Note: the PDK is modified. The flow below ran on ASAP7 with modified .lib files, in which the cells' delays, pin capacitances and power were randomly rescaled. The results are therefore not those of the original ASAP7. The other PDK files (.lef, .gds, wire RC) are unchanged.

### config.mk
export PLATFORM = asap7
export DESIGN_NAME = clock_divider_bank
export DESIGN_NICKNAME = d
export VERILOG_FILES = /design/src/rtl/clock_pkg.sv /design/src/rtl/clock_div_channel.sv /design/src/rtl/clock_divider_bank.sv
export SDC_FILE = /design/constraint.sdc
export NUM_CORES = 1
export LEC_CHECK = 0
export BUFFER_PORTS_ARGS = -buffer_cell BUFx2_ASAP7_75t_R
export CAP_MARGIN = 5
export CORE_ASPECT_RATIO = 0.8
export CORE_MARGIN = 1
export CORE_UTILIZATION = 45
export CORNER = TC
export DETAILED_ROUTE_END_ITERATION = 8
export GPL_ROUTABILITY_DRIVEN = 1
export PLACE_DENSITY = 0.76
export SYNTH_ARGS = -nofsm -noshare
export SYNTH_HDL_FRONTEND = slang
export SYNTH_SLANG_ARGS = --single-unit
export TC_NLDM_LIB_FILES = /design/modified/asap7sc7p5t_AO_RVT_TT_nldm_211120.lib /design/modified/asap7sc7p5t_INVBUF_RVT_TT_nldm_220122.lib /design/modified/asap7sc7p5t_OA_RVT_TT_nldm_211120.lib /design/modified/asap7sc7p5t_SIMPLE_RVT_TT_nldm_211120.lib /design/modified/asap7sc7p5t_SEQ_RVT_TT_nldm_220123.lib
### constraint.sdc
# times in ps, capacitances in fF
create_clock -name SystemClk -period 350 [get_ports SystemClk]
set_input_delay 52.5 -clock SystemClk [delete_from_list [all_inputs] [get_ports SystemClk]]
set_output_delay 52.5 -clock SystemClk [all_outputs]
set_load 2 [all_outputs]
### src/rtl/clock_pkg.sv
// Shared constants and helpers for the multi-channel clock divider bank.
// Default divisors reproduce the legacy pipeline/baud divider pair.
package clock_pkg;

  localparam int DEFAULT_CNT_W = 16;

  localparam logic [DEFAULT_CNT_W-1:0] DIV_PIPE = 16'd2;
  localparam logic [DEFAULT_CNT_W-1:0] DIV_BAUD = 16'd326;

  // Channel 0 sits in the low slice, matching the [i*CNT_W +: CNT_W] layout.
  function automatic logic [2*DEFAULT_CNT_W-1:0] pack_divs(
    input logic [DEFAULT_CNT_W-1:0] div0,
    input logic [DEFAULT_CNT_W-1:0] div1
  );
    return {div1, div0};
  endfunction

  function automatic int sel_width(input int n);
    return (n > 1) ? $clog2(n) : 1;
  endfunction

endpackage

### src/rtl/clock_div_channel.sv
// One divider channel: half-period counter with a shadowed divisor that is
// only applied at a terminal count, while disabled/halted, or on resync.
module clock_div_channel
  import clock_pkg::*;
#(
  parameter int               CNT_W       = DEFAULT_CNT_W,
  parameter logic [CNT_W-1:0] DEFAULT_DIV = CNT_W'(1)
) (
  input  logic             SystemClk,
  input  logic             reset,
  input  logic             enable,
  input  logic             resync,
  input  logic             load,
  input  logic [CNT_W-1:0] load_div,
  output logic             tick,
  output logic             clk_out
);

  logic [CNT_W-1:0] cnt_reg;
  logic [CNT_W-1:0] div_act_reg;
  logic [CNT_W-1:0] div_shadow_reg;
  logic             tick_reg;
  logic             clk_out_reg;

  always_ff @(posedge SystemClk) begin
    if (reset) begin
      cnt_reg        <= CNT_W'(1);
      div_act_reg    <= DEFAULT_DIV;
      div_shadow_reg <= DEFAULT_DIV;
      tick_reg       <= 1'b0;
      clk_out_reg    <= 1'b0;
    end else begin
      // The shadow always takes a write; only the branches below move it
      // into the active divisor, using the value held before this edge.
      if (load)
        div_shadow_reg <= load_div;

      if (resync) begin
        cnt_reg     <= CNT_W'(1);
        clk_out_reg <= 1'b0;
        tick_reg    <= 1'b0;
        div_act_reg <= div_shadow_reg;
      end else if (div_act_reg == '0) begin
        // Halted: park the counter and keep polling the shadow for a restart.
        cnt_reg     <= CNT_W'(1);
        tick_reg    <= 1'b0;
        div_act_reg <= div_shadow_reg;
      end else if (!enable) begin
        tick_reg <= 1'b0;
        if (div_shadow_reg != div_act_reg) begin
          div_act_reg <= div_shadow_reg;
          cnt_reg     <= CNT_W'(1);
        end
      end else if (cnt_reg == div_act_reg) begin
        cnt_reg     <= CNT_W'(1);
        clk_out_reg <= ~clk_out_reg;
        tick_reg    <= 1'b1;
        div_act_reg <= div_shadow_reg;
      end else begin
        cnt_reg  <= cnt_reg + CNT_W'(1);
        tick_reg <= 1'b0;
      end
    end
  end

  assign tick    = tick_reg;
  assign clk_out = clk_out_reg;

endmodule

### src/rtl/clock_divider_bank.sv
// Multi-channel tick / divided-clock generator. Decodes the divisor write
// target and fans the shared controls out to one channel per output bit.
module clock_divider_bank
  import clock_pkg::*;
#(
  parameter int                          CHANNELS     = 2,
  parameter int                          CNT_W        = DEFAULT_CNT_W,
  parameter logic [CHANNELS*CNT_W-1:0]   DEFAULT_DIVS =
    (CHANNELS*CNT_W)'(pack_divs(DIV_PIPE, DIV_BAUD))
) (
  input  logic                           SystemClk,
  input  logic                           reset,
  input  logic [CHANNELS-1:0]            enable,
  input  logic                           resync,
  input  logic                           load,
  input  logic [sel_width(CHANNELS)-1:0] load_ch,
  input  logic [CNT_W-1:0]               load_div,
  output logic [CHANNELS-1:0]            tick,
  output logic [CHANNELS-1:0]            clk_out
);

  localparam int SEL_W = sel_width(CHANNELS);

  genvar gi;
  generate
    for (gi = 0; gi < CHANNELS; gi++) begin : g_ch
      // A load_ch value at or beyond CHANNELS matches no channel and is dropped.
      logic ch_load;
      assign ch_load = load && (load_ch == SEL_W'(gi));

      clock_div_channel #(
        .CNT_W       (CNT_W),
        .DEFAULT_DIV (DEFAULT_DIVS[gi*CNT_W +: CNT_W])
      ) u_ch (
        .SystemClk (SystemClk),
        .reset     (reset),
        .enable    (enable[gi]),
        .resync    (resync),
        .load      (ch_load),
        .load_div  (load_div),
        .tick      (tick[gi]),
        .clk_out   (clk_out[gi])
      );
    end
  endgenerate

endmodule

### asap7_excerpts/config.mk
# Some lines of asap7/config.mk
# A value set with ?= is a default, which the design's own settings replace.
export DONT_USE_CELLS          = *x1p*_ASAP7* *xp*_ASAP7*
export DONT_USE_CELLS          += SDF* ICG*
export IO_PLACER_H             ?= M4
export IO_PLACER_V             ?= M5
export PLACE_DENSITY ?= 0.60
export MIN_ROUTING_LAYER       ?= M2
export MIN_CLK_ROUTING_LAYER   ?= M4
export MAX_ROUTING_LAYER       ?= M7
### asap7_excerpts/tech.lef
# Some lines of asap7/lef/asap7_tech_1x_201209.lef
LAYER M1
  TYPE ROUTING ;
  DIRECTION VERTICAL ;
  PITCH 0.036 ;
  WIDTH 0.018 ;
END M1
LAYER M2
  TYPE ROUTING ;
  DIRECTION HORIZONTAL ;
  WIDTH 0.018 ;
  PITCH 0.045 0.036 ;
END M2
LAYER M3
  TYPE ROUTING ;
  DIRECTION VERTICAL ;
  PITCH 0.036 ;
  WIDTH 0.018 ;
END M3
LAYER M4
  TYPE ROUTING ;
  DIRECTION HORIZONTAL ;
  PITCH 0.048 ;
  WIDTH 0.024 ;
END M4
LAYER M5
  TYPE ROUTING ;
  DIRECTION VERTICAL ;
  PITCH 0.048 ;
  WIDTH 0.024 ;
END M5
LAYER M6
  TYPE ROUTING ;
  DIRECTION HORIZONTAL ;
  PITCH 0.064 ;
  WIDTH 0.032 ;
END M6
LAYER M7
  TYPE ROUTING ;
  DIRECTION VERTICAL ;
  PITCH 0.064 ;
  WIDTH 0.032 ;
  TYPE ROUTING ;
  DIRECTION VERTICAL ;
END M7
# Some lines of asap7/lef/asap7sc7p5t_28_R_1x_220121a.lef
SITE asap7sc7p5t
  CLASS CORE ;
  SIZE 0.054 BY 0.270 ;
END asap7sc7p5t
### asap7_excerpts/setRC.tcl
# Some lines of asap7/setRC.tcl
# kohm/um and fF/um, for estimates until the routed wires are extracted.
set_layer_rc -layer M2 -resistance 4.62311E-02 -capacitance 1.84542E-01
set_layer_rc -layer M3 -resistance 3.63251E-02 -capacitance 1.53955E-01
set_layer_rc -layer M4 -resistance 2.03083E-02 -capacitance 1.89434E-01
set_layer_rc -layer M5 -resistance 1.93005E-02 -capacitance 1.71593E-01
set_layer_rc -layer M6 -resistance 1.18619E-02 -capacitance 1.76146E-01
set_layer_rc -layer M7 -resistance 1.25311E-02 -capacitance 1.47030E-01
set_wire_rc -signal -resistance 3.23151E-02 -capacitance 1.73323E-01
set_wire_rc -clock -resistance 5.13971E-02 -capacitance 1.44549E-01
### asap7_excerpts/modified/cells.lib
/* modified .lib (not the original values) */
/* An excerpt, not the whole library; the values are the modified ones that the flow read. Cells:
   for some kinds of gate, the type with the most total area after synthesis of run 1. Some cells of
   the worst setup path after layout of run 1 are included. Delay tables are given for some arcs of
   that path, cut to the rows and columns near its slews and loads. Further tables are examples,
   with their first few index points only. Units and nominal conditions, the same in each file, are
   given once. Other cells, attributes and tables are omitted. */
/* /design/modified/asap7sc7p5t_AO_RVT_TT_nldm_211120.lib (modified) */
library (asap7sc7p5t_AO_RVT_TT_nldm_211120) {
  delay_model : table_lookup;
  capacitive_load_unit (1,ff);
  leakage_power_unit : "1pW";
  time_unit : "1ps";
  voltage_unit : "1V";
  nom_voltage : 0.7;
  lu_table_template (delay_template_7x7_x1) {
    variable_1 : input_net_transition;
    variable_2 : total_output_net_capacitance;
  }
  cell (AO211x2_ASAP7_75t_R) {
    area : 0.23328;
    leakage_power () {
      value : 142.701;
    }
    pin (Y) {
      direction : output;
      function : "(A1 * A2) + (B) + (C)";
      max_capacitance : 92.16;
    }
    pin (A1) {
      direction : input;
      capacitance : 1.25747;
    }
    pin (A2) {
      direction : input;
      capacitance : 1.18482;
    }
    pin (B) {
      direction : input;
      capacitance : 1.13999;
    }
    pin (C) {
      direction : input;
      capacitance : 1.19522;
    }
  }
  cell (AOI21x1_ASAP7_75t_R) {
    area : 0.11664;
    pin (Y) {
      direction : output;
      function : "(!A1 * !B) + (!A2 * !B)";
      max_capacitance : 23.04;
      timing () {
        related_pin : "A2";
        timing_sense : negative_unate;
        timing_type : combinational;
        cell_rise (delay_template_7x7_x1) {
          index_1 ("5, 10");
          index_2 ("1.44, 2.88, 5.76");
          values ( \
            "14.2599, 20.3657, 32.5321", \
            "15.7927, 21.9054, 34.0942" \
          );
        }
      }
    }
    pin (A1) {
      direction : input;
      capacitance : 1.5464;
    }
    pin (A2) {
      direction : input;
      capacitance : 1.33897;
    }
    pin (B) {
      direction : input;
      capacitance : 1.57677;
    }
  }
}
/* /design/modified/asap7sc7p5t_INVBUF_RVT_TT_nldm_220122.lib (modified) */
library (asap7sc7p5t_INVBUF_RVT_TT_nldm_211120) {
  lu_table_template (delay_template_7x7_x1) {
    variable_1 : input_net_transition;
    variable_2 : total_output_net_capacitance;
  }
  cell (BUFx2_ASAP7_75t_R) {
    area : 0.0729;
    leakage_power () {
      value : 85.9484;
    }
    pin (Y) {
      direction : output;
      function : "A";
      max_capacitance : 92.16;
    }
    pin (A) {
      direction : input;
      capacitance : 0.742648;
    }
  }
  cell (BUFx6f_ASAP7_75t_R) {
    area : 0.1458;
    pin (Y) {
      direction : output;
      function : "A";
      max_capacitance : 184.32;
      timing () {
        related_pin : "A";
        timing_sense : positive_unate;
        timing_type : combinational;
        cell_rise (delay_template_7x7_x1) {
          index_1 ("20, 40, 80");
          index_2 ("11.52, 23.04, 46.08");
          values ( \
            "17.67, 22.9894, 33.3363", \
            "21.0904, 26.4365, 36.8055", \
            "25.7724, 31.1253, 41.5194" \
          );
        }
      }
    }
    pin (A) {
      direction : input;
      capacitance : 1.67199;
    }
  }
  cell (INVx1_ASAP7_75t_R) {
    area : 0.04374;
    leakage_power () {
      value : 35.2996;
    }
    pin (Y) {
      direction : output;
      function : "!A";
      max_capacitance : 46.08;
      timing () {
        related_pin : "A";
        timing_sense : negative_unate;
        timing_type : combinational;
        cell_rise (delay_template_7x7_x1) {
          index_1 ("5, 10");
          index_2 ("0.72, 1.44");
          values ( \
            "4.55872, 6.49523", \
            "5.74158, 7.66649" \
          );
        }
      }
    }
    pin (A) {
      direction : input;
      capacitance : 0.781109;
    }
  }
}
/* /design/modified/asap7sc7p5t_OA_RVT_TT_nldm_211120.lib (modified) */
library (asap7sc7p5t_OA_RVT_TT_nldm_211120) {
  lu_table_template (delay_template_7x7_x1) {
    variable_1 : input_net_transition;
    variable_2 : total_output_net_capacitance;
  }
  power_lut_template (power_template_7x7_x1) {
    variable_1 : input_transition_time;
    variable_2 : total_output_net_capacitance;
  }
  cell (OA211x2_ASAP7_75t_R) {
    area : 0.11664;
    leakage_power () {
      value : 93.4831;
    }
    pin (Y) {
      direction : output;
      function : "(A1 * B * C) + (A2 * B * C)";
      max_capacitance : 92.16;
      timing () {
        related_pin : "A2";
        timing_sense : positive_unate;
        timing_type : combinational;
        cell_rise (delay_template_7x7_x1) {
          index_1 ("20, 40");
          index_2 ("1.44, 2.88");
          values ( \
            "32.3898, 36.8923", \
            "38.4569, 42.8989" \
          );
        }
      }
      internal_power () {
        related_pin : "C";
        when : "(!A1 * A2 * B)";
        rise_power (power_template_7x7_x1) {
          index_1 ("5, 10, 20");
          index_2 ("1.44, 2.88");
          values ( \
            "0.266378, 0.275128", \
            "0.263588, 0.272535", \
            "0.261601, 0.269862" \
          );
        }
      }
    }
    pin (A1) {
      direction : input;
      capacitance : 0.629639;
    }
    pin (A2) {
      direction : input;
      capacitance : 0.666811;
    }
    pin (B) {
      direction : input;
      capacitance : 0.508017;
    }
    pin (C) {
      direction : input;
      capacitance : 0.521746;
    }
  }
}
/* /design/modified/asap7sc7p5t_SIMPLE_RVT_TT_nldm_211120.lib (modified) */
library (asap7sc7p5t_SIMPLE_RVT_TT_nldm_211120) {
  lu_table_template (delay_template_7x7_x1) {
    variable_1 : input_net_transition;
    variable_2 : total_output_net_capacitance;
  }
  power_lut_template (power_template_7x7_x1) {
    variable_1 : input_transition_time;
    variable_2 : total_output_net_capacitance;
  }
  cell (AND3x1_ASAP7_75t_R) {
    area : 0.08748;
    leakage_power () {
      value : 41.3116;
    }
    pin (Y) {
      direction : output;
      function : "(A * B * C)";
      max_capacitance : 46.08;
      timing () {
        related_pin : "A";
        timing_sense : positive_unate;
        timing_type : combinational;
        cell_rise (delay_template_7x7_x1) {
          index_1 ("5, 10, 20");
          index_2 ("0.72, 1.44, 2.88");
          values ( \
            "17.9606, 21.0622, 26.3664", \
            "19.0232, 22.1635, 27.4069", \
            "21.3734, 24.4235, 29.7184" \
          );
        }
      }
    }
    pin (A) {
      direction : input;
      capacitance : 0.607448;
    }
    pin (B) {
      direction : input;
      capacitance : 0.569605;
    }
    pin (C) {
      direction : input;
      capacitance : 0.568859;
    }
  }
  cell (NAND2x1_ASAP7_75t_R) {
    area : 0.08748;
    leakage_power () {
      value : 61.1278;
    }
    pin (Y) {
      direction : output;
      function : "(!A) + (!B)";
      max_capacitance : 46.08;
      timing () {
        related_pin : "A";
        timing_sense : negative_unate;
        timing_type : combinational;
        cell_rise (delay_template_7x7_x1) {
          index_1 ("5, 10");
          index_2 ("0.72, 1.44, 2.88");
          values ( \
            "9.54693, 12.274, 17.593", \
            "11.1251, 13.9417, 19.2429" \
          );
        }
      }
    }
    pin (A) {
      direction : input;
      capacitance : 0.980281;
    }
    pin (B) {
      direction : input;
      capacitance : 0.980428;
    }
  }
  cell (NOR2x1_ASAP7_75t_R) {
    area : 0.08748;
    leakage_power () {
      value : 31.1839;
    }
    pin (Y) {
      direction : output;
      function : "(!A * !B)";
      max_capacitance : 46.08;
      timing () {
        related_pin : "A";
        timing_sense : negative_unate;
        timing_type : combinational;
        cell_rise (delay_template_7x7_x1) {
          index_1 ("5, 10, 20");
          index_2 ("0.72, 1.44, 2.88");
          values ( \
            "7.78677, 10.1407, 14.778", \
            "9.04829, 11.4208, 16.0822", \
            "11.0512, 13.6912, 18.3776" \
          );
        }
      }
    }
    pin (A) {
      direction : input;
      capacitance : 1.05143;
    }
    pin (B) {
      direction : input;
      capacitance : 1.06804;
    }
  }
  cell (OR4x1_ASAP7_75t_R) {
    area : 0.10206;
    leakage_power () {
      value : 35.5308;
    }
    pin (Y) {
      direction : output;
      function : "(A) + (B) + (C) + (D)";
      max_capacitance : 46.08;
      timing () {
        related_pin : "C";
        timing_sense : positive_unate;
        timing_type : combinational;
        cell_fall (delay_template_7x7_x1) {
          index_1 ("10, 20, 40");
          index_2 ("2.88, 5.76, 11.52");
          values ( \
            "51.0386, 62.8457, 83.922", \
            "53.1988, 65.0172, 86.1009", \
            "57.3017, 69.0964, 90.2172" \
          );
        }
      }
    }
    pin (A) {
      direction : input;
      capacitance : 0.763104;
    }
    pin (B) {
      direction : input;
      capacitance : 0.706374;
    }
    pin (C) {
      direction : input;
      capacitance : 0.701155;
    }
    pin (D) {
      direction : input;
      capacitance : 0.726057;
    }
  }
  cell (XOR2x2_ASAP7_75t_R) {
    area : 0.16038;
    leakage_power () {
      value : 90.9321;
    }
    pin (Y) {
      direction : output;
      function : "(A * !B) + (!A * B)";
      max_capacitance : 92.16;
      timing () {
        related_pin : "A";
        timing_sense : positive_unate;
        timing_type : combinational;
        when : "!B";
        cell_rise (delay_template_7x7_x1) {
          index_1 ("5, 10");
          index_2 ("1.44, 2.88, 5.76");
          values ( \
            "19.0378, 22.2665, 27.8", \
            "20.0348, 23.2613, 28.7947" \
          );
        }
      }
      internal_power () {
        related_pin : "B";
        when : "!A";
        rise_power (power_template_7x7_x1) {
          index_1 ("5, 10, 20");
          index_2 ("1.44, 2.88, 5.76");
          values ( \
            "0.342642, 0.353358, 0.367056", \
            "0.337793, 0.3491, 0.362989", \
            "0.33297, 0.343038, 0.351103" \
          );
        }
      }
    }
    pin (A) {
      direction : input;
      capacitance : 1.32601;
    }
    pin (B) {
      direction : input;
      capacitance : 1.39972;
    }
  }
}
/* /design/modified/asap7sc7p5t_SEQ_RVT_TT_nldm_220123.lib (modified) */
library (asap7sc7p5t_SEQ_RVT_TT_nldm_220123) {
  lu_table_template (delay_template_7x7) {
    variable_1 : input_net_transition;
    variable_2 : total_output_net_capacitance;
  }
  power_lut_template (passive_power_template_7x1) {
    variable_1 : input_transition_time;
  }
  cell (DFFHQNx1_ASAP7_75t_R) {
    area : 0.2916;
    leakage_power () {
      value : 147.032;
    }
    pin (QN) {
      direction : output;
      function : "IQN";
      max_capacitance : 46.08;
    }
    pin (CLK) {
      direction : input;
      capacitance : 0.560188;
      internal_power () {
        when : "(!D * !QN)";
        fall_power (passive_power_template_7x1) {
          index_1 ("5, 10");
          values ( \
            "0.946831, 0.941168" \
          );
        }
      }
    }
    pin (D) {
      direction : input;
      capacitance : 0.65941;
    }
    ff (IQN,IQNN) {
      clocked_on : "CLK";
      next_state : "!D";
    }
  }
  cell (DFFHQNx2_ASAP7_75t_R) {
    area : 0.30618;
    pin (QN) {
      direction : output;
      function : "IQN";
      max_capacitance : 92.16;
      timing () {
        related_pin : "CLK";
        timing_sense : non_unate;
        timing_type : rising_edge;
        cell_fall (delay_template_7x7) {
          index_1 ("10, 20, 40");
          index_2 ("2.88, 5.76");
          values ( \
            "77.0417, 88.2242", \
            "80.9816, 92.1595", \
            "87.7156, 98.898" \
          );
        }
      }
    }
    pin (CLK) {
      direction : input;
      capacitance : 0.560334;
    }
    pin (D) {
      direction : input;
      capacitance : 0.659654;
    }
    ff (IQN,IQNN) {
      clocked_on : "CLK";
      next_state : "!D";
    }
  }
}
(results with the modified .lib)
# ---- Word-level counts from Yosys, hierarchy flattened
# Index checks and enable logic that the tools add are counted.
dict set report word_totals {
  ff_bits 100
}
dict set report classes {
  n_mux 18
  n_eq_ne 6
  n_bitwise 7
  add_sub_neg 2
  n_reduce_logical 17
}
# cell n
set op_table {}
lappend op_table {{$mux W16} 16}
lappend op_table {{$add A16 B1 Y16 const B} 2}
lappend op_table {{$eq A16 B16 Y1} 2}
lappend op_table {{$logic_not A16 Y1} 2}
lappend op_table {{$ne A16 B16 Y1} 2}
lappend op_table {{$ne A4 B1 Y1 const B} 2}
lappend op_table {{$reduce_bool A4 Y1} 2}
lappend op_table {{$reduce_or A4 Y1} 2}
lappend op_table {{$not A1 Y1} 7}
lappend op_table {{$reduce_and A3 Y1} 2}
lappend op_table {{$reduce_or A3 Y1} 2}
lappend op_table {{$reduce_and A2 Y1} 2}
lappend op_table {{$reduce_bool A2 Y1} 2}
lappend op_table {{$logic_and A1 B1 Y1} 2}
lappend op_table {{$mux W1} 2}
lappend op_table {{$reduce_or A2 Y1} 1}

# ---- Depth between registers and ports, before layout
# Gate-level depths: netlist of run 1.
dict set report depth {
  word_depth 5
  mapped_depth 8
  mapped_depth_nobuf 6
}

# ---- Modules after synthesis
# A second synthesis of run 1 with hierarchy kept.
dict set report hier_totals {
  cells_unflattened 601
  area_unflattened_um2 82.537
}
# mod n_inst cells_per_inst seq_area_each_um2 area_each_um2
set by_module_without_submodules {}
lappend by_module_without_submodules {{clock_div_channel at g_ch[1].u_ch} 1 312 14.580 41.845}
lappend by_module_without_submodules {{clock_div_channel at g_ch[0].u_ch} 1 286 14.580 40.343}
lappend by_module_without_submodules {clock_divider_bank 1 3 0.000 0.350}

# ---- Least setup slack after synthesis of run 1
# OpenSTA, ideal clock, no wires.
dict set report synth_path {
  kind {reg2reg}
  startpoint {reg g_ch[0].u_ch.div_act_reg[9]}
  endpoint {reg g_ch[0].u_ch.div_act_reg[13]}
  path_stages_with_launch 8
  path_slack_ps -13.5
  t_arrival_ps 339.2
  path_cell_list {DFFHQNx1 XOR2x2 OR4x1 OR5x1 OR2x2 AOI21x1 BUFx3 OA211x2}
}
dict set report synth_via {
  elab_chain_len 3
}
# element line_no
set synth_lines {}
lappend synth_lines {{start: declaration} clock_div_channel.sv:20} ;# logic [CNT_W-1:0] div_act_reg;
lappend synth_lines {{start signal: assignment} clock_div_channel.sv:42} ;# div_act_reg <= div_shadow_reg;
lappend synth_lines {{start signal: assignment} clock_div_channel.sv:47} ;# div_act_reg <= div_shadow_reg;
lappend synth_lines {{start signal: assignment} clock_div_channel.sv:51} ;# div_act_reg <= div_shadow_reg;
lappend synth_lines {{$eq A16 B16 Y1 (tied with other cells)} clock_div_channel.sv:54} ;# end else if (cnt_reg == div_act_reg) begin
lappend synth_lines {{$ne A4 B1 Y1 (no source line) (tied with other cells)} n/a}
lappend synth_lines {{$reduce_and A2 Y1 (no source line) or $mux W16 (tied branches)} n/a}
# Several ways; a longest one is shown, not always the timed one.
# A chain may end at the register's enable or synchronous reset.

# ---- Final worst setup path of run 1
dict set report layout_path {
  startpoint {reg g_ch[0].u_ch.div_act_reg[1]}
  endpoint {reg g_ch[0].u_ch.div_act_reg[8]}
}
# Same word-level chain as after synthesis.

# ---- Cells and area after synthesis of run 1, for the excerpt's cell types
# lib_cell n area_um2
set synth_cells_by_type {}
lappend synth_cells_by_type {DFFHQNx1 100 29.160}
lappend synth_cells_by_type {XOR2x2 55 8.821}
lappend synth_cells_by_type {OA211x2 65 7.582}
lappend synth_cells_by_type {AO211x2 16 3.732}
lappend synth_cells_by_type {INVx1 73 3.193}
lappend synth_cells_by_type {NAND2x1 36 3.149}
lappend synth_cells_by_type {BUFx2 30 2.187}
lappend synth_cells_by_type {AND3x1 24 2.100}
lappend synth_cells_by_type {OR4x1 16 1.633}
lappend synth_cells_by_type {NOR2x1 13 1.137}
lappend synth_cells_by_type {AOI21x1 6 0.700}
lappend synth_cells_by_type {BUFx6f 1 0.146}
lappend synth_cells_by_type {{types not in the excerpt (17)} 156 17.015}
lappend synth_cells_by_type {total 591 80.554}

# ---- Worst setup path after layout of run 1, arc by arc
# Loads are pin plus wire capacitance. Wire resistance can move a delay away from a plain table lookup.
dict set report layout_path_start {
  kind {reg2reg}
  launch_clk_at_ps 47.6
}
# lib_cell arc edges input_wire_delay_ps input_transition_ps fanout load_cap_fF cell_delay_ps
set layout_arcs {}
lappend layout_arcs {DFFHQNx2 {CLK to QN} {rise to fall} 0.0 24.1 5 5.60 92.7}
lappend layout_arcs {AO222x2 {C2 to Y} {fall to fall} 0.7 48.6 1 0.74 56.0}
lappend layout_arcs {OR4x1 {C to Y} {fall to fall} 0.0 14.6 2 2.99 52.2}
lappend layout_arcs {OR2x2 {B to Y} {fall to fall} 0.5 32.4 4 5.16 41.4}
lappend layout_arcs {BUFx3 {A to Y} {fall to fall} 0.5 26.6 1 1.45 16.1}
lappend layout_arcs {AOI21x1 {A2 to Y} {fall to rise} 0.1 5.7 1 1.73 15.6}
lappend layout_arcs {BUFx6f {A to Y} {rise to rise} 0.1 28.9 16 13.85 18.4}
lappend layout_arcs {OA211x2 {A2 to Y} {rise to rise} 4.6 22.8 1 1.07 32.0}
dict set report layout_capture {
  t_arrival_ps 378.8
  t_required_ps 384.1
  path_slack_ps 5.3
}

(results with the modified .lib)
==> summary.txt, run 1 <==
Global routing
  • First-pass GRT wire length: about 2600 um
  • Tot GR Track Use: under 10%
  • Grt total ovfl: 0
  • Largest net degree at the start of global routing: 44
  • Vias in the first global route: between 5000 and 6000

Synth
  • Largest family of logic cells by synthesized area: compound AO/OA/AOI/OAI gates
  • Yosys warning count: 1
  • Adder-cell share of the synthesized area: 0%
  • Post-Syn Instances: slightly below 600
  • Synth cell types: 29
  • Xor/xnor share of the synthesized area: 12.7%
  • FF+latch count, synth: 100
  • Syn avg cell area: 0.136 um2
  • Post-synthesis compound-gate area fraction: between 20% and 30%
  • Netlist Area Pre-Place: ~81 um2
  • Syn_nets: approximately 610
  • Simple-Gate Fraction of Synth Area: between 10% and 20%
  • Post-synthesis sequential area ratio: approximately 36%

Clocking
  • CTS buffer count: 9
  • Worst-path clk slew: ~26 ps
  • Num Clock Sinks: 100
  • CTS max path bufs: 2
  • Max H-tree Level: 3
  • CTS tree: done
  • Hold-fix buffers, CTS: 0
  • Worst-skew pair later-pin latency: 49 ps
  • Clk root buf: BUFx4

Floorplan
  • Die Ht: between 10 and 15 um
  • Starting Density: between 40% and 50%
  • Die Wd: roughly 17 um
  • Core Area: 177 um2
  • Die ar.: approximately 240 um2
  • Top-Level Pins: 27
  • Row count: 44

Power and ir drop
  • Comb pwr share: roughly 16%
  • Clk pwr share: between 30% and 40%
  • Leakage power: 0.0503 uW
  • Tot Pwr: approximately 1200 uW
  • P_int: 919 uW
  • PD cells: about 13000 nW/um2
  • Flop pwr share: between 50% and 60%
  • VDD IR max: about 4.4 mV
  • NetSw: around 230 uW
  • Switching Share: 20.2%

Worst setup path
  • Cell breakdown of the critical path: AO222x2, OR4x1, OR2x2, BUFx3, AOI21x1, BUFx6f, OA211x2
  • CP endpoint kind: flip-flop
  • Data arrival, critical path: 379 ps
  • CP Data Required Time: 384 ps
  • Largest stage delay on the critical path: between 90 and 100 ps
  • Crit Reg-Reg Startpoint: g_ch[0].u_ch.div_act_reg[1]$_SDFFE_PP1P_
  • Nature of the critical path startpoint: flip-flop
  • Reg-to-reg critical path endpoint: g_ch[0].u_ch.div_act_reg[8]$_SDFFE_PP0P_
  • Critical setup path kind: flip-flop to flip-flop
  • Flop2flop setup slack: roughly 5.3 ps
  • R2R depth: 7
  • Critical path fanouts, max: 16
  • Slowest-stage cell, CP: DFFHQNx2

Place
  • Placement-stage cell area: approximately 88 um2
  • GPL Wtd Cong: 0.569
  • DP HPWL: roughly 1200 um
  • Port bufs: 26

Timing
  • Final setup violation count: 0
  • Clock Skew: 5.52 ps
  • Slew @ Worst Pin: 124 ps
  • Minimum clock period: 345 ps
  • Worst hold margin: about 29 ps
  • Final slew viol count: 0
  • Slew headroom: between 60 and 70%
  • Final hold viol count: 0
  • Final Cycle Share: 98.5%
  • Max Fclk: 2900 MHz

Route
  • WL M2: about 660 um
  • TritonRoute pass-1 iters: 4
  • Routed wl M3: 722 um
  • DR vias/cell: 7.42
  • Starting DRT DRC Count: 161
  • Via count: about 5600
  • Avg WL per Cell: 2.09 um
  • Max Used Layer: M5
  • M4 routed WL: ~180 um
  • Routed Wire Length: between 1500 and 2000 um
  • DRC violation count after routing: 0
  • ANT nets after route: 0

Status
  • Status: complete, no violations

Run
  • Max-cap violations: 0

Cells and area
  • Fin nets: just under 700
  • # diodes: 0
  • Final Cell Area: between 90 and 100 um2
  • Layout cell share with drive strength beyond 1: 44.8%
  • Area growth syn-to-layout: 14.3%

Hold path
  • Hold WC Path Type: primary input to flip-flop
  • Worst hold path endpoint: g_ch[0].u_ch.div_shadow_reg[15]$_SDFFE_PP0P_
  • Hold Crit Depth: 2
  • HP Start: load_div[15]
## power by group through the flow
stage                     Sequential, uW  Clock [uW]  Combinational [uW]
after floorplan                      625           0                 142
after global placement               622           0                 182
after detailed placement             622           0                 183
after CTS                            600         367                 184
after global routing                 600         376                 193
final                                599         365                 188
## worst max-delay path by stage
stage,startpoint,endpoint,cells past startpoint
global placement,g_ch[0].u_ch.cnt_reg[12]$_SDFFE_PP0P_,g_ch[0].u_ch.div_act_reg[4]$_SDFFE_PP0P_,7
detailed placement,g_ch[0].u_ch.div_act_reg[6]$_SDFFE_PP0P_,g_ch[0].u_ch.div_act_reg[8]$_SDFFE_PP0P_,8
global route,g_ch[1].u_ch.cnt_reg[3]$_SDFFE_PP0P_,g_ch[1].u_ch.cnt_reg[6]$_SDFFE_PP0P_,6
CTS,g_ch[0].u_ch.cnt_reg[11]$_SDFFE_PP0P_,g_ch[0].u_ch.cnt_reg[13]$_SDFFE_PP0P_,7
floorplan,g_ch[0].u_ch.cnt_reg[6]$_SDFFE_PP0P_,g_ch[0].u_ch.cnt_reg[13]$_SDFFE_PP0P_,7
finish,g_ch[0].u_ch.div_act_reg[1]$_SDFFE_PP1P_,g_ch[0].u_ch.div_act_reg[8]$_SDFFE_PP0P_,7
## metrics by stage
step	TNS [ps]	utilization, %	cells	setup WS [ps]
after floorplan	-84.0	-	591	-10.4
after global placement	0	49.9	735	6.99
after detailed placement	0	49.9	735	1.40
after CTS	0	51.6	753	1.74
after global routing	-0.255	52.0	760	-0.255
final	0	52.0	760	5.25
## Yosys cell counts (all sizes together)
cell,instances,area (um2)
XNOR2,9,1.44
AO32,1,0.117
XOR2,55,8.82
AND3,24,2.10
OR2,17,1.49
INV,73,3.19
OA211,65,7.58
NAND2,36,3.15
OA21,13,1.33
AOI21,6,0.700
AND4,11,1.12
NOR2,13,1.14
OAI22,1,0.146
OAI21,13,1.52
AO221,2,0.292
OR5,5,0.583
AOI211,14,2.45
OR3,13,1.14
AO211,16,3.73
AO222,2,0.350
AND5,3,0.350
AO21,40,3.50
BUF,35,2.68
AND2,6,0.525
NOR3,2,0.321
OR4,16,1.63
DFFHQN,100,29.2
## what timing repair did
action,CTS,global route
resized for setup,2,3
setup buffers,2,6
endpoints found under the setup margin,9,18
pin swaps,0,8
cloned,0,1
## layout by cell type, fill, tap and decap left out, drive strengths merged, types with 2 or more instances in the layout
master  Yosys  routed
BUF        35     113
DFFHQN    100     100
INV        73      75
OA211      65      65
XOR2       55      55
AO21       40      40
NAND2      36      36
AND3       24      24
OR2        17      17
OR4        16      16
AO211      16      16
AOI211     14      14
OR3        13      13
OAI21      13      13
NOR2       13      13
OA21       13      13
AND4       11      11
XNOR2       9       9
AND2        6       6
AOI21       6       6
OR5         5       5
AND5        3       3
AO222       2       2
AO221       2       2
NOR3        2       2
## worst max-delay path, delay by kind of cell (launching register included)
family / cells / cell delay, ps
buffers and inverters: 2 / 34
AO/OA/AOI/OAI: 3 / 104
flip-flops: 1 / 93
AND/OR/NAND/NOR: 2 / 94
## layout make-up
cell class                      count  area, um2
Inverter                           73       3.19
Clock buffer                       13       2.20
Tap cell                           88       2.57
Timing Repair Buffer              100       8.82
Clock inverter                      3      0.583
Sequential cell                   100       29.2
Fill cell                         782       85.0
Multi-Input combinational cell    383       45.5
## layer usage
layer / GRT usage [%] / vias to the layer above
M7: 0 / -
M6: 0 / 0
M5: 1.63 / 0
M4: 2.69 / 22
M3: 15.4 / 328
M2: 21.2 / 3072
M1: - / 2218
## cells by family after synthesis
group / count (synthesis)
xor gates and xnor gates: 64
DFF: 100
buffers and inverters: 108
and+or+nand+nor: 146
AOI/OAI and AO/OA: 173
(Power assumes the default switching activity.)
==> run 2, diff against run 1 <==
--- a/config.mk
+++ b/config.mk
@@ -11,6 +11,7 @@
 export CORE_MARGIN = 1
 export CORE_UTILIZATION = 45
 export CORNER = TC
+export CTS_BUF_LIST = BUFx8_ASAP7_75t_R
 export DETAILED_ROUTE_END_ITERATION = 8
 export GPL_ROUTABILITY_DRIVEN = 1
 export PLACE_DENSITY = 0.76
(results with the modified .lib)
==> summary.txt, run 2 (synthesized netlist as in run 1, its figures left out) <==
Power and ir drop
  • VDD IR max: 4.91 mV (+12%)
  • Flop pwr share: 54.7% (+2.7 points)
  • Leakage power: 0.0503 uW (about the same)
  • Clk pwr share: 28.3% (-3.4 points)
  • Comb pwr share: 17.0% (+0.7 points)
  • Switching Share: 21.6% (+1.3 points)
  • NetSw: 239 uW (+2.3%)
  • PD cells: 12000 nW/um2 (-3.9%)
  • Tot Pwr: 1110 uW (-4.0%)
  • P_int: 868 uW (-5.5%)

Timing
  • Clock Skew: 4.01 ps (-1.51 ps)
  • Final Cycle Share: 98.5% (about the same)
  • Max Fclk: 2900 MHz (about the same)
  • Worst hold margin: 40.4 ps (+11.8 ps)
  • Setup TNS Final: 0 ps (unchanged)
  • Final setup violation count: 0 (unchanged)
  • Slew @ Worst Pin: 122 ps (-1.42 ps)
  • Minimum clock period: 345 ps (-0.0394 ps)
  • Slew headroom: 61.8% (+0.44 points)
  • RSZ-0062 raised after global routing: no
  • Final slew viol count: 0 (unchanged)
  • Final hold viol count: 0 (unchanged)

Worst setup path
  • CP endpoint kind: flip-flop
  • Critical setup path kind: flip-flop to flip-flop
  • Critical path fanouts, max: 16 (unchanged)
  • Nature of the critical path startpoint: flip-flop
  • Flop2flop setup slack: 5 ps (about the same)
  • Data arrival, critical path: 378 ps (about the same)
  • CP Data Required Time: 383 ps (about the same)

Route
  • ANT nets after route: 0 (unchanged)
  • DR vias/cell: 7.40 (-0.30%)
  • DRC violation count after routing: 0 (unchanged)
  • Via count: 5645 (+0.089%)
  • TritonRoute pass-1 iters: 4 (unchanged)
  • Starting DRT DRC Count: 153 (-5.0%)
  • WL M2: 655 um (-1.2%)
  • Routed Wire Length: 1590 um (+0.13%)
  • Avg WL per Cell: 2.09 um (-0.27%)
  • Routed wl M3: 722 um (unchanged)
  • M4 routed WL: 190 um (+4.4%)

Floorplan
  • Row count: 44 (unchanged)
  • Top-Level Pins: 27 (unchanged)
  • Die ar.: 237 um2 (unchanged)
  • Die Ht: 14.0 um (unchanged)
  • Die Wd: 17.0 um (unchanged)
  • Starting Density: 45.5% (unchanged)
  • Core Area: 177 um2 (unchanged)

Clocking
  • CTS buffer count: 9 (unchanged)
  • CTS tree: done
  • Max H-tree Level: 3 (unchanged)
  • Worst-skew pair later-pin latency: 41 ps (-9 ps)
  • Hold-fix buffers, CTS: 0 (unchanged)
  • Clk root buf: BUFx8
  • Num Clock Sinks: 100 (unchanged)
  • CTS max path bufs: 2 (unchanged)
  • Worst-path clk slew: 16 ps (-11 ps)

Cells and area
  • Non-filler cells, final: 763 (+0.39%)
  • Most common cell after layout, fill and taps aside: DFFHQNx1
  • # diodes: 0 (unchanged)
  • Area growth syn-to-layout: 14.2% (about the same)
  • Commonest cells after routing, fill and taps aside: 98 x DFFHQNx1, 73 x INVx1, 69 x BUFx3
  • Fin nets: 693 (+0.43%)
  • Layout cell share with drive strength beyond 1: 45.0% (+0.25 points)
  • Final Cell Area: 92.0 um2 (about the same)

Global routing
  • Tot GR Track Use: 8.38% (about the same)
  • First-pass GRT wire length: 2560 um (-0.12%)
  • Grt total ovfl: 0 (unchanged)
  • Vias in the first global route: 5173 (-0.35%)
  • Largest net degree at the start of global routing: 44 (unchanged)

Place
  • Placed insts: 735 (unchanged)
  • GPL Wtd Cong: 0.569 (unchanged)
  • DP HPWL: 1200 um (unchanged)
  • Port bufs: 26 (unchanged)
  • Placement-stage cell area: 88.4 um2 (unchanged)

Run
  • Max-cap violations: 0 (unchanged)

Hold path
  • Hold WC Path Type: primary input to flip-flop

Status
  • Status: complete, no violations
run 2: final timing paths:
path                            cells after the start                                     start                                          end
worst max register to register                      8  g_ch[0].u_ch.div_act_reg[2]$_SDFFE_PP0P_     g_ch[0].u_ch.div_act_reg[8]$_SDFFE_PP0P_
worst min register to register                      3         g_ch[1].u_ch.clk_out$_SDFFE_PP0P_            g_ch[1].u_ch.clk_out$_SDFFE_PP0P_
worst max-delay path                                8  g_ch[0].u_ch.div_act_reg[2]$_SDFFE_PP0P_     g_ch[0].u_ch.div_act_reg[8]$_SDFFE_PP0P_
worst min-delay path                                2                               load_div[6]  g_ch[0].u_ch.div_shadow_reg[6]$_SDFFE_PP0P_
run 2: repair_timing:
action                                  in CTS  in global routing
cloned                                       0                  1
gates resized for setup                      1                  5
setup buffers                                1                 10
pin swaps                                    0                  6
endpoints found under the setup margin       8                 19
run 2: routing by layer:
| layer | global-route usage (%) | vias to the layer above | share of wire, % |
|---|---|---|---|
| M1 | - | 2224 | - |
| M5 | 1.77 | 0 | 1.6 |
| M2 | 21.2 | 3057 | 41 |
| M4 | 2.76 | 22 | 12 |
| M3 | 15.3 | 342 | 45 |
| M7 | 0 | - | 0 |
| M6 | 0 | 0 | 0 |
run 2: cell type report:
type	count	area (um2)
multi-input cells	383	45.5
clock buffers	9	1.57
flip-flops and latches	100	29.2
repair buffers	103	9.08
well taps	88	2.57
clock inverters	7	0.904
inverters	73	3.19
fillers	787	85.0
run 2: power groups by stage:
stage	Combinational [uW]	Sequential (uW)	Clock, uW
2_1_floorplan	142	625	0
3_3_place_gp	182	622	0
3_5_place_dp	183	622	0
4_1_cts	184	606	315
5_1_grt	194	606	324
6_report	189	606	313
run 2: worst max-delay path: stages (launching register included):
cell	delay, ps
DFFHQNx1	73
BUFx3	19
XOR2x2	23
OR3x1	31
OR4x1	51
OR2x2	42
BUFx6f	22
AO211x2	29
OA211x2	38
run 2: per-stage QoR:
step	setup slack, ps	utilization, %
detailed placement	1.40	49.9
CTS	0.466	51.4
finish	5.29	52.0
global placement	6.99	49.9
global route	0.767	52.0
floorplan	-10.4	-
